File: src/rtl/cnn_pkg.sv
// Shared constants and types for the convolution window buffer.
package cnn_pkg;

    localparam int DATA_W  = 16;
    localparam int IMG_MAX = 32;
    localparam int K_MAX   = 5;
    localparam int WIN_N   = K_MAX * K_MAX;
    localparam int DIM_W   = 6;
    localparam int PTR_W   = $clog2(IMG_MAX);

    typedef logic signed [DATA_W-1:0] pixel_t;
    typedef pixel_t window_t [0:WIN_N-1];

    typedef enum logic [1:0] {IDLE, RUN, DRAIN, DONE} wbuf_state_t;

    // Only 3 is honoured as a small kernel; anything else runs as 5x5.
    function automatic logic [2:0] eff_k(input logic [2:0] fs);
        return (fs == 3'd3) ? 3'd3 : 3'd5;
    endfunction

endpackage

File: src/rtl/line_delay.sv
// One row-delay line: circular RAM whose output is the pixel shifted in dim_i shifts ago.
module line_delay
    import cnn_pkg::*;
(
    input  logic             clk,
    input  logic             rst_n,
    input  logic             clr_i,
    input  logic             en_i,
    input  logic [DIM_W-1:0] dim_i,
    input  pixel_t           din_i,
    output pixel_t           dout_o
);

    pixel_t            mem_q [0:IMG_MAX-1];
    logic [PTR_W-1:0]  ptr_q;
    logic [PTR_W-1:0]  ptr_d;

    // Read-before-write: the slot about to be overwritten is the oldest entry.
    assign dout_o = mem_q[ptr_q];

    always_comb begin
        ptr_d = ptr_q;
        if (en_i) begin
            if ({1'b0, ptr_q} == dim_i - 6'd1) ptr_d = '0;
            else                               ptr_d = ptr_q + 1'b1;
        end
    end

    always_ff @(posedge clk) begin
        if (en_i) mem_q[ptr_q] <= din_i;
    end

    always_ff @(posedge clk or negedge rst_n) begin
        if (!rst_n)     ptr_q <= '0;
        else if (clr_i) ptr_q <= '0;
        else            ptr_q <= ptr_d;
    end

endmodule

File: src/rtl/conv_window_buffer.sv
// Raster-order line buffer emitting every KxK (K=3/5) window of a square feature map.
// Build option STRIDE2_EN adds a stride2 input that keeps only even-offset windows.
//
// state | meaning
// IDLE  | waiting for start
// RUN   | accepting pixels, emitting windows
// DRAIN | all pixels in, waiting for last window to be taken
// DONE  | one-cycle done pulse
module conv_window_buffer
    import cnn_pkg::*;
(
    input  logic                     clk,
    input  logic                     rst_n,
    input  logic                     start,
    input  logic [DIM_W-1:0]         img_dim,
    input  logic [2:0]               filter_size,
`ifdef STRIDE2_EN
    input  logic                     stride2,
`endif
    input  logic                     pix_valid,
    input  logic signed [DATA_W-1:0] pix_data,
    output logic                     pix_ready,
    output logic                     win_valid,
    input  logic                     win_ready,
    output pixel_t                   window [0:WIN_N-1],
    output logic                     busy,
    output logic                     done
);

    wbuf_state_t       state_q;
    logic              busy_q;
    logic              done_q;
    logic              win_valid_q;
    logic [DIM_W-1:0]  dim_q;
    logic [DIM_W-1:0]  row_q;
    logic [DIM_W-1:0]  col_q;
    logic              k5_q;
`ifdef STRIDE2_EN
    logic              s2_q;
`endif

    pixel_t sr_q     [0:K_MAX-1][0:K_MAX-1];
    pixel_t col_in   [0:K_MAX-1];
    pixel_t line_out [0:K_MAX-2];

    logic [2:0]       k_start;
    logic             start_ok;
    logic             accept;
    logic             last_pix;
    logic             stride_ok;
    logic             produce;
    logic [DIM_W-1:0] kmin1;

    assign k_start   = eff_k(filter_size);
    // Dimensions above IMG_MAX would overrun the line RAMs, so those starts are dropped too.
    assign start_ok  = start && (state_q == IDLE) && ({3'd0, k_start} <= img_dim)
                       && (img_dim <= DIM_W'(IMG_MAX));
    assign pix_ready = (state_q == RUN) && (!win_valid_q || win_ready);
    assign accept    = pix_valid && pix_ready;
    assign last_pix  = (row_q == dim_q - 6'd1) && (col_q == dim_q - 6'd1);
    assign kmin1     = k5_q ? 6'd4 : 6'd2;

`ifdef STRIDE2_EN
    // K-1 is even for both kernels, so an even offset means an even row/col.
    assign stride_ok = !s2_q || (!row_q[0] && !col_q[0]);
`else
    assign stride_ok = 1'b1;
`endif
    assign produce   = (row_q >= kmin1) && (col_q >= kmin1) && stride_ok;

    assign win_valid = win_valid_q;
    assign busy      = busy_q;
    assign done      = done_q;

    for (genvar i = 0; i < K_MAX - 1; i++) begin : g_line
        pixel_t din;
        if (i == 0) begin : g_first
            assign din = pix_data;
        end else begin : g_chain
            assign din = line_out[i-1];
        end
        line_delay u_line (
            .clk    (clk),
            .rst_n  (rst_n),
            .clr_i  (start_ok),
            .en_i   (accept),
            .dim_i  (dim_q),
            .din_i  (din),
            .dout_o (line_out[i])
        );
    end

    // Bottom row is the live pixel, oldest line on top; a 3x3 uses the lower-right corner.
    always_comb begin
        col_in[K_MAX-1] = pix_data;
        for (int j = 0; j < K_MAX - 1; j++) col_in[j] = line_out[K_MAX-2-j];
    end

    always_comb begin
        for (int i = 0; i < WIN_N; i++) window[i] = '0;
        if (k5_q) begin
            for (int r = 0; r < K_MAX; r++)
                for (int c = 0; c < K_MAX; c++)
                    window[r*K_MAX+c] = sr_q[r][c];
        end else begin
            for (int r = 0; r < 3; r++)
                for (int c = 0; c < 3; c++)
                    window[r*3+c] = sr_q[r+K_MAX-3][c+K_MAX-3];
        end
    end

    always_ff @(posedge clk or negedge rst_n) begin
        if (!rst_n) begin
            state_q <= IDLE;
            busy_q  <= 1'b0;
            done_q  <= 1'b0;
        end else begin
            done_q <= 1'b0;
            case (state_q)
                IDLE: begin
                    if (start_ok) begin
                        state_q <= RUN;
                        busy_q  <= 1'b1;
                    end
                end
                RUN: begin
                    if (accept && last_pix) state_q <= DRAIN;
                end
                DRAIN: begin
                    if (!win_valid_q || win_ready) begin
                        state_q <= DONE;
                        done_q  <= 1'b1;
                    end
                end
                DONE: begin
                    state_q <= IDLE;
                    busy_q  <= 1'b0;
                end
                default: state_q <= IDLE;
            endcase
        end
    end

    always_ff @(posedge clk or negedge rst_n) begin
        if (!rst_n) begin
            row_q       <= '0;
            col_q       <= '0;
            dim_q       <= '0;
            k5_q        <= 1'b0;
            win_valid_q <= 1'b0;
`ifdef STRIDE2_EN
            s2_q        <= 1'b0;
`endif
            for (int r = 0; r < K_MAX; r++)
                for (int c = 0; c < K_MAX; c++)
                    sr_q[r][c] <= '0;
        end else if (start_ok) begin
            row_q       <= '0;
            col_q       <= '0;
            dim_q       <= img_dim;
            k5_q        <= (k_start == 3'd5);
            win_valid_q <= 1'b0;
`ifdef STRIDE2_EN
            s2_q        <= stride2;
`endif
        end else if (accept) begin
            if (col_q == dim_q - 6'd1) begin
                col_q <= '0;
                row_q <= row_q + 6'd1;
            end else begin
                col_q <= col_q + 6'd1;
            end
            win_valid_q <= produce;
            for (int r = 0; r < K_MAX; r++) begin
                for (int c = 0; c < K_MAX - 1; c++) sr_q[r][c] <= sr_q[r][c+1];
                sr_q[r][K_MAX-1] <= col_in[r];
            end
        end else if (win_ready) begin
            win_valid_q <= 1'b0;
        end
    end

endmodule

File: config.mk
export PLATFORM = asap7
export DESIGN_NAME = conv_window_buffer
export DESIGN_NICKNAME = d
export VERILOG_FILES = /design/src/rtl/cnn_pkg.sv /design/src/rtl/line_delay.sv /design/src/rtl/conv_window_buffer.sv
export SDC_FILE = /design/constraint.sdc
export NUM_CORES = 2
export LEC_CHECK = 0
export ABC_AREA = 1
export CELL_PAD_IN_SITES_DETAIL_PLACEMENT = 1
export CELL_PAD_IN_SITES_GLOBAL_PLACEMENT = 2
export CORE_AREA = 1 1 67.3 67.5
export CORNER = BC
export CTS_CLUSTER_DIAMETER = 20
export DETAILED_ROUTE_END_ITERATION = 7
export DIE_AREA = 0 0 68.3 68.5
export DONT_BUFFER_PORTS = 1
export HOLD_SLACK_MARGIN = 6.0
export PLACE_DENSITY = 0.75
export SKIP_CTS_REPAIR_TIMING = 1
export SLEW_MARGIN = 5
export SYNTH_ARGS = -nofsm -noshare
export SYNTH_HDL_FRONTEND = slang
export SYNTH_HIERARCHICAL = 1
export SYNTH_MINIMUM_KEEP_SIZE = 0
export SYNTH_SLANG_ARGS = --single-unit
File: constraint.sdc
# times in ps, capacitances in fF
create_clock -name clk -period 900 [get_ports clk]
set_input_delay 180 -clock clk [delete_from_list [all_inputs] [get_ports clk]]
set_output_delay 180 -clock clk [all_outputs]
set_load 1 [all_outputs]
File: asap7_excerpts/config.mk
# Excerpt of asap7/config.mk
# A value set with ?= is a default, which the design's own settings replace.
export DONT_USE_CELLS          = *x1p*_ASAP7* *xp*_ASAP7*
export DONT_USE_CELLS          += SDF* ICG*
export MIN_ROUTING_LAYER       ?= M2
export MIN_CLK_ROUTING_LAYER   ?= M4
export MAX_ROUTING_LAYER       ?= M7
File: asap7_excerpts/tech.lef
# Excerpt of asap7/lef/asap7_tech_1x_201209.lef
LAYER M2
  TYPE ROUTING ;
  DIRECTION HORIZONTAL ;
  WIDTH 0.018 ;
  PITCH 0.045 0.036 ;
END M2
LAYER M3
  TYPE ROUTING ;
  DIRECTION VERTICAL ;
  PITCH 0.036 ;
  WIDTH 0.018 ;
END M3
LAYER M4
  TYPE ROUTING ;
  DIRECTION HORIZONTAL ;
  PITCH 0.048 ;
  WIDTH 0.024 ;
END M4
LAYER M5
  TYPE ROUTING ;
  DIRECTION VERTICAL ;
  PITCH 0.048 ;
  WIDTH 0.024 ;
END M5
LAYER M6
  TYPE ROUTING ;
  DIRECTION HORIZONTAL ;
  PITCH 0.064 ;
  WIDTH 0.032 ;
END M6
LAYER M7
  TYPE ROUTING ;
  DIRECTION VERTICAL ;
  PITCH 0.064 ;
  WIDTH 0.032 ;
  TYPE ROUTING ;
  DIRECTION VERTICAL ;
END M7
# Excerpt of asap7/lef/asap7sc7p5t_28_R_1x_220121a.lef
SITE asap7sc7p5t
  CLASS CORE ;
  SIZE 0.054 BY 0.270 ;
END asap7sc7p5t
File: asap7_excerpts/setRC.tcl
# Excerpt of asap7/setRC.tcl
# Resistance in kohm and capacitance in fF, per um of wire. Final timing uses extracted values instead.
set_layer_rc -layer M2 -resistance 4.62311E-02 -capacitance 1.84542E-01
set_layer_rc -layer M3 -resistance 3.63251E-02 -capacitance 1.53955E-01
set_layer_rc -layer M4 -resistance 2.03083E-02 -capacitance 1.89434E-01
set_layer_rc -layer M5 -resistance 1.93005E-02 -capacitance 1.71593E-01
set_layer_rc -layer M6 -resistance 1.18619E-02 -capacitance 1.76146E-01
set_layer_rc -layer M7 -resistance 1.25311E-02 -capacitance 1.47030E-01
set_wire_rc -signal -resistance 3.23151E-02 -capacitance 1.73323E-01
set_wire_rc -clock -resistance 5.13971E-02 -capacitance 1.44549E-01
File: asap7_excerpts/cells.lib
/* An excerpt, not the whole library; the values are those that the flow read. It holds, for a
   selection of cell families, the type with the most instances after synthesis. Some cells of the
   worst setup path after synthesis are included. Some of that path's arcs have their delay table,
   with only the index points near the path's slews and loads. Further tables are examples, with
   their first few index points only. All files have the units and conditions of the first. Other
   cells, attributes and tables are omitted. */
/* asap7/lib/NLDM/asap7sc7p5t_AO_RVT_FF_nldm_211120.lib.gz */
library (asap7sc7p5t_AO_RVT_FF_nldm_211120) {
  delay_model : table_lookup;
  capacitive_load_unit (1,ff);
  leakage_power_unit : "1pW";
  time_unit : "1ps";
  voltage_unit : "1V";
  nom_temperature : 0;
  nom_voltage : 0.77;
  operating_conditions (PVT_0P77V_0C) {
    process : 1;
    temperature : 0;
    voltage : 0.77;
  }
  cell (AO21x1_ASAP7_75t_R) {
    area : 0.08748;
    leakage_power () {
      value : 82.0151;
    }
    pin (Y) {
      direction : output;
      function : "(A1 * A2) + (B)";
    }
    pin (A1) {
      direction : input;
      capacitance : 0.620008;
    }
    pin (A2) {
      direction : input;
      capacitance : 0.634173;
    }
    pin (B) {
      direction : input;
      capacitance : 0.634463;
    }
  }
}
/* asap7/lib/NLDM/asap7sc7p5t_INVBUF_RVT_FF_nldm_220122.lib.gz */
library (asap7sc7p5t_INVBUF_RVT_FF_nldm_211120) {
  lu_table_template (delay_template_7x7_x1) {
    variable_1 : input_net_transition;
    variable_2 : total_output_net_capacitance;
  }
  cell (BUFx2_ASAP7_75t_R) {
    area : 0.0729;
    pin (Y) {
      direction : output;
      function : "A";
      timing () {
        related_pin : "A";
        timing_sense : positive_unate;
        timing_type : combinational;
        cell_fall (delay_template_7x7_x1) {
          index_1 ("10, 20, 40, 80");
          index_2 ("2.88, 5.76, 11.52, 23.04");
          values ( \
            "17.2451, 21.0313, 27.9712, 41.4448", \
            "20.3794, 24.1683, 31.066, 44.5322", \
            "25.2633, 29.1814, 36.1697, 49.6531", \
            "32.0679, 36.0939, 43.2757, 56.7233" \
          );
        }
      }
    }
    pin (A) {
      direction : input;
      capacitance : 0.577042;
    }
  }
}
/* asap7/lib/NLDM/asap7sc7p5t_SIMPLE_RVT_FF_nldm_211120.lib.gz */
library (asap7sc7p5t_SIMPLE_RVT_FF_nldm_250407) {
  lu_table_template (delay_template_7x7) {
    variable_1 : input_net_transition;
    variable_2 : total_output_net_capacitance;
  }
  power_lut_template (power_template_7x7) {
    variable_1 : input_transition_time;
    variable_2 : total_output_net_capacitance;
  }
  cell (NOR2x1_ASAP7_75t_R) {
    area : 0.08748;
    cell_leakage_power : 45.8729;
    leakage_power () {
      value : 45.8729;
    }
    pin (Y) {
      direction : output;
      function : "(!A * !B)";
      timing () {
        related_pin : "A";
        timing_sense : negative_unate;
        timing_type : combinational;
        cell_fall (delay_template_7x7) {
          index_1 ("20, 40, 80");
          index_2 ("2.88, 5.76");
          values ( \
            "16.8839, 23.7075", \
            "21.8466, 29.9675", \
            "28.4973, 39.1519" \
          );
        }
      }
      timing () {
        related_pin : "B";
        timing_sense : negative_unate;
        timing_type : combinational;
        cell_rise (delay_template_7x7) {
          index_1 ("5, 10");
          index_2 ("2.88, 5.76");
          values ( \
            "11.7201, 19.1487", \
            "13.2457, 20.7021" \
          );
        }
      }
      internal_power () {
        related_pin : "B";
        rise_power (power_template_7x7) {
          index_1 ("5, 10, 20");
          index_2 ("0.72, 1.44, 2.88");
          values ( \
            "0.582777, 0.596245, 0.607077", \
            "0.567803, 0.578972, 0.593691", \
            "0.565157, 0.570824, 0.580211" \
          );
        }
      }
    }
    pin (A) {
      direction : input;
      capacitance : 1.08944;
    }
    pin (B) {
      direction : input;
      capacitance : 1.10419;
    }
  }
}
/* asap7/lib/NLDM/asap7sc7p5t_SEQ_RVT_FF_nldm_220123.lib */
library (asap7sc7p5t_SEQ_RVT_FF_nldm_220123) {
  power_lut_template (passive_power_template_7x1) {
    variable_1 : input_transition_time;
  }
  cell (DFFHQNx1_ASAP7_75t_R) {
    area : 0.2916;
    leakage_power () {
      value : 150.698;
    }
    pin (QN) {
      direction : output;
      function : "IQN";
    }
    pin (CLK) {
      direction : input;
      capacitance : 0.52201;
      internal_power () {
        when : "(!D * !QN)";
        fall_power (passive_power_template_7x1) {
          index_1 ("5, 10, 20");
          values ( \
            "0.729938, 0.724046, 0.718802" \
          );
        }
      }
    }
    pin (D) {
      direction : input;
      capacitance : 0.62135;
    }
    ff (IQN,IQNN) {
      clocked_on : "CLK";
      next_state : "!D";
    }
  }
}
# ---- Yosys cells after proc, flatten, opt, wreduce, memory -nomap -nowiden
# Memory sizes are Yosys's and may differ from the RTL's. A register that Yosys moved wholly into a read port is not among the register bits.
# Index checks and enable logic that the tools add are counted.
dict set report word_totals {
  ff_bits 428
  latchBits 0
  mem_bits_rw 2048
  mem_bits_ro 0
  memories 4
}
dict set report classes {
  add_sub_neg 7
  multipliers 0
  div 0
  n_lt_le_gt_ge 4
  eq_ne 14
  shift 0
  n_mux 35
  n_bitwise 1
  n_reduce_logical 20
}
# name depth width read_ports rd_clocked_by_memory_dff write_ports line
set mem_list {}
lappend mem_list {{g_line[0].u_line.mem_q} 32 16 1 0 1 line_delay.sv:14} ;# pixel_t mem_q [0:IMG_MAX-1];
lappend mem_list {{g_line[1].u_line.mem_q} 32 16 1 0 1 line_delay.sv:14}
lappend mem_list {{g_line[2].u_line.mem_q} 32 16 1 0 1 line_delay.sv:14}
lappend mem_list {{g_line[3].u_line.mem_q} 32 16 1 1 1 line_delay.sv:14}
# operator count
set ops {}
lappend ops {{$mux 256} 1}
lappend ops {{$mux 144} 1}
lappend ops {{$mux 5} 12}
lappend ops {{$mux 6} 6}
lappend ops {{$eq 5x6->1} 4}
lappend ops {{$add 5x1->5 const B} 4}
lappend ops {{$add 6x1->6 const B} 2}
lappend ops {{$eq 6x6->1} 2}
lappend ops {{$ge 6x3->1} 2}
lappend ops {{$logic_and 1x1->1} 8}
lappend ops {{$mux 1} 8}
lappend ops {{$pmux 2 s4} 1}
lappend ops {{$le 3x6->1} 1}
lappend ops {{$le 6x6->1 const B} 1}
lappend ops {{$mux 2} 3}
lappend ops {{$mux 3} 2}
lappend ops {{$reduce_and 2->1} 3}
lappend ops {{$reduce_bool 2->1} 3}
lappend ops {{$sub 6x1->6 const B} 1}
lappend ops {{$eq 2x2->1 const B} 2}
lappend ops {{$ne 2x1->1 const B} 2}
lappend ops {{$eq 3x2->1 const B} 1}
lappend ops {{$eq 3x3->1 const B} 1}
lappend ops {{$reduce_and 3->1} 1}
lappend ops {{other kinds (8)} 9}

# ---- Logic depth before layout (Yosys ltp)
dict set report logic_depth {
  depth_word 7
  mapped_depth 16
  ltp_nobuf 12
}

# ---- Modules after synthesis
# Netlist, hierarchy kept.
# mod n_inst cells_each area_each_um2
set by_module_without_submodules {}
lappend by_module_without_submodules {{line_delay at g_line[1].u_line ...} 2 2745 354.498}
lappend by_module_without_submodules {{line_delay at g_line[3].u_line} 1 2782 357.239}
lappend by_module_without_submodules {{line_delay at g_line[0].u_line} 1 2745 356.073}
lappend by_module_without_submodules {conv_window_buffer 1 2479 326.738}

# ---- Worst setup path after synthesis
# Ideal clock, no wire load.
dict set report synth_timing {
  path_kind {input port to output port}
  start {input win_ready}
  end {output pix_ready}
  t_arrival_ps 264.4
  setup_slack_ps 455.6
  cell_stages 4
  n_path_buf 2
  cell_sequence {NOR2x1 > NOR2x1 > BUFx2 > BUFx2}
}
dict set report synth_between {
  elab_chain_len 2
}
# element line
set synth_lines {}
lappend synth_lines {{start, declared} conv_window_buffer.sv:24} ;# input logic win_ready,
lappend synth_lines {{$logic_or 1x1->1} conv_window_buffer.sv:58} ;# assign pix_ready = (state_q == RUN) && (!win_valid_q || win_ready);
lappend synth_lines {{$logic_and 1x1->1} conv_window_buffer.sv:58}
lappend synth_lines {{end, declared} conv_window_buffer.sv:22} ;# output logic pix_ready,
# Every way passes these cells.

# ---- Cells and area after synthesis, for the excerpt's cell types
# lib_cell count area_um2
set synth_cells_by_type {}
lappend synth_cells_by_type {NOR2x1 2108 184.408}
lappend synth_cells_by_type {DFFHQNx1 2048 597.197}
lappend synth_cells_by_type {AO21x1 1900 166.212}
lappend synth_cells_by_type {BUFx2 627 45.708}
lappend synth_cells_by_type {{types not in the excerpt (37)} 6813 755.521}
lappend synth_cells_by_type {total 13496 1749.046}

# ---- Cell delays on the worst setup path before layout
# Ideal clock, no wire load.
dict set report synth_launch {
  path_kind {input port to output port}
  input_arrival_ps 180.0
}
# lib_cell arc edge_in_out in_slew_ps load_cap_fF cell_delay_ps t_out_ps
set synth_arcs {}
lappend synth_arcs {NOR2x1 B->Y fall->rise 0.0 3.24 11.1 191.1}
lappend synth_arcs {NOR2x1 A->Y rise->fall 23.4 4.26 21.1 212.2}
lappend synth_arcs {BUFx2 A->Y fall->fall 27.7 6.46 26.9 239.1}
lappend synth_arcs {BUFx2 A->Y fall->fall 19.4 6.84 25.3 264.4}
dict set report synth_capture {
  t_arrival_ps 264.4
  required_ps 720.0
  setup_slack_ps 455.6
}

==> summary.md <==
| Metric | Value |
|---|---|
| Clock Path Buffers | `4` |
| Via density | `around 8.3` |
| HPWL Detailed | `around 34,000 um` |
| Setup TNS | `0 ps` |
| CTS Sinks | `around 2,500` |
| Slew margin rel. | `-3.05%` |
| Worst-skew pair later-pin latency | `between 100 and 150 ps` |
| Placer Congestion | `0.585` |
| Critical Path Max Stage Delay | `around 120 ps` |
| I/O Pins | `approximately 430` |
| Number of distinct library cells after synthesis | `41` |
| Max stage delay cell, worst path | `INVx1` |
| Peak Freq | `roughly 1600 MHz` |
| Synth warn | `36` |
| Min cycle time layout | `around 640 ps` |
| Non-filler instance count after layout | `between 10,000 and 15,000` |
| Remaining antenna violation count after routing | `0` |
| Clock transition at the registers of the reported paths | `between 10 and 15 ps` |
| Detailed Route WL | `~50,000 um` |
| Port buffer count | `0` |
| Most common cell after layout, fill and taps aside | `NOR2x1` |
| Hold Path Sink | `g_line[3].u_line/mem_q[6][6]$_DFFE_PP_` |
| NumNets Final | `between 10,000 and 15,000` |
| Placed inst area | `1700 um2` |
| CTS tree | `built` |
| Fin. max-slew vios | `26` |
| Die height | `~69 um` |
| RSZ-0062 raised after global routing | `false` |
| Startpoint types | `flop` |
| Final Power | `18.8 mW` |
| Number of max-cap violations | `0` |
| Vias | `between 100k and 150k` |
| Fin. Hold Viols | `0` |
| Final setup margin | `between 200 and 300 ps` |
| Cells after DPL | `13,700` |
| R2R Path End | `g_line[2].u_line/mem_q[7][13]$_DFFE_PP_` |
| Pre-CTS setup slack | `about 280 ps` |
| Ratio of cells with drive above 1 in the final layout | `about 10%` |
| Final instance area | `between 1500 and 2000 um2` |
| Uppermost layer routed | `M6` |
| Crit path kind | `flop to flop` |
| Crit path cell chain | `AND2x4 > INVx2 > BUFx3 > OAI22x1 > OAI21x1 > NAND2x1 > NOR2x1 > NAND2x1 > INVx1 > NOR2x1 > AO21x2` |
| Commonest cells after routing, fill and taps aside | `NOR2x1, DFFHQNx1, AO21x1` |
| Status | `finished with violations` |
| R2R cell count | `11` |
| Worst slew pin tran | `approximately 330 ps` |
| R2R Setup Slk | `roughly 260 ps` |
| Post-Route Skew | `roughly 13 ps` |
| Violated checks | `slew limit` |
| First-pass GRT wire length | `approximately 71,000 um` |
| Ys async rst share | `17.8%` |
| Min-delay src | `g_line[3].u_line/mem_q[6][6]$_DFFE_PP_` |
| Root buf cell | `BUFx16f` |
| Area delta synth->final | `1.42%` |
| Maximum fanout along the worst path | `82` |
| GRT overflow | `0` |
| CTS H-tree depth | `4` |
| Post-synthesis sequential area ratio | `43.8%` |
| Number of global-route vias before repair | `~110k` |
| GRT Total Usage | `around an eighth` |
| Number of CTS-inserted buffers | `143` |
| Drt first pass iters | `5` |
| Initial core utilization | `about two fifths` |
| Reg-to-Reg Start | `g_line[1].u_line/ptr_q[0]$_DFFE_PN0P_` |
| Crit path DAT | `between 700 and 800 ps` |
| Cells after Synth | `roughly 13,000` |
| WL M4 | `around 4600 um` |
| Pwr Density | `10,600 nW/um2` |
| M2 Wirelength | `between 20,000 and 25,000 um` |
| CP Capture Type | `flop` |
| Final setup fails | `0` |
| Max VDD drop | `slightly below 5000 uV` |
| Initial DRC Count | `2,283` |
| Core Region | `about 4400 um2` |
| Register bit total from synthesis | `between 2,000 and 2,500` |
| Leak | `between 1000 and 1500 nW` |
| DRC Markers | `0` |
| Mapped cell area | `around 1700 um2` |
| Routed len/inst | `3.66 um` |
| Die area | `4680 um2` |
| M3 wire len | `24,700 um` |
| Largest net degree at the start of global routing | `around 180` |
| Hold path cells | `2` |
| Final Cycle Share | `slightly above 70%` |
| Row Count | `246` |
| Avg Cell Area, Syn | `between 0.1 and 0.15 um2` |
| # diodes | `0` |
| Req. time, crit path | `992 ps` |
| Primary FF master, synth | `DFFHQNx1` |
| Worst Hold Class | `flop to flop` |
| Chip Width | `a little under 70 um` |
logic make-up after synthesis:
family	share of synthesized area, %
flip-flops	43.8
other	0.0125
buffers and inverters	10.7
AO/OA/AOI/OAI	25.7
XOR/XNOR	0.229
AND/OR/NAND/NOR	19.6
critical path, delay by kind of cell (launching register included):
kind            cells  cell delay (ps)
flops               1               76
simple gates        5              125
buf+inv             3              278
compound gates      3               53
synth_stat cells, types with 109 or more instances:
cell type,number,share of area (%)
BUFx3,197,0.99
AO21x1,1900,9.5
BUFx2,627,2.6
INVx1,1885,4.7
OA21x2,614,3.6
NAND2x1,1003,5.0
NOR2x1,2108,11
OAI22x1,304,2.5
DFFASRHQNx1,444,9.6
AND3x1,333,1.7
AO21x2,109,0.64
OAI21x1,573,3.8
AO22x1,720,5.4
DFFHQNx1,2048,34
BUFx6f,148,1.2
NAND2x2,164,1.4
report_power, final:
part	switching, mW	internal, mW	leakage (nW)	total (mW)
registers	0.773	5.72	366	6.50
logic	5.83	2.43	610	8.25
clock network	1.59	2.42	76.3	4.00
flip-flops by register name, summed over array words and instances, names as in the netlist, 2 cells and up:
signal / flops
g_line.u_line/mem_q: 2048
state_q: 2
dim_q: 6
sr_q: 400
row_q: 6
col_q: 6
g_line.u_line/ptr_q: 20
worst max path at each step:
stage | start | endpoint | slack (ps)
finish | g_line[1].u_line/ptr_q[0]$_DFFE_PN0P_ | g_line[2].u_line/mem_q[7][13]$_DFFE_PP_ | 256
global route | g_line[1].u_line/ptr_q[0]$_DFFE_PN0P_ | g_line[2].u_line/mem_q[7][13]$_DFFE_PP_ | 237
CTS | g_line[1].u_line/ptr_q[1]$_DFFE_PN0P_ | g_line[2].u_line/mem_q[6][13]$_DFFE_PP_ | 280
detailed placement | g_line[2].u_line/ptr_q[1]$_DFFE_PN0P_ | g_line[3].u_line/mem_q[4][6]$_DFFE_PP_ | 284
global placement | g_line[1].u_line/ptr_q[0]$_DFFE_PN0P_ | g_line[2].u_line/mem_q[7][13]$_DFFE_PP_ | 285
floorplan | win_ready | pix_ready | 456
routing by layer:
metal / vias up / GRT usage, %
M7: - / 0
M5: 2 / 2.02
M1: 42000 / -
M6: 0 / 0
M3: 5457 / 25.9
M4: 680 / 4.06
M2: 67500 / 29.3
layout make-up:
| cell class | instances | area, um2 |
|---|---|---|
| clock buffers | 219 | 73.1 |
| clock inverters | 30 | 2.86 |
| fillers | 25700 | 2630 |
| inverters | 1928 | 85.6 |
| multi-input cells | 7999 | 796 |
| flip-flops and latches | 2492 | 766 |
| well taps | 740 | 21.6 |
| tie cells | 444 | 19.4 |
| repair buffers | 73 | 10.1 |
through the flow:
step	utilization [%]	hold slack [ps]
floorplan	-	37.3
global placement	38.5	43.9
detailed placement	38.5	44.0
CTS	40.3	27.3
global route	40.3	41.7
finish	40.3	44.5
(Power assumes the default switching activity.)
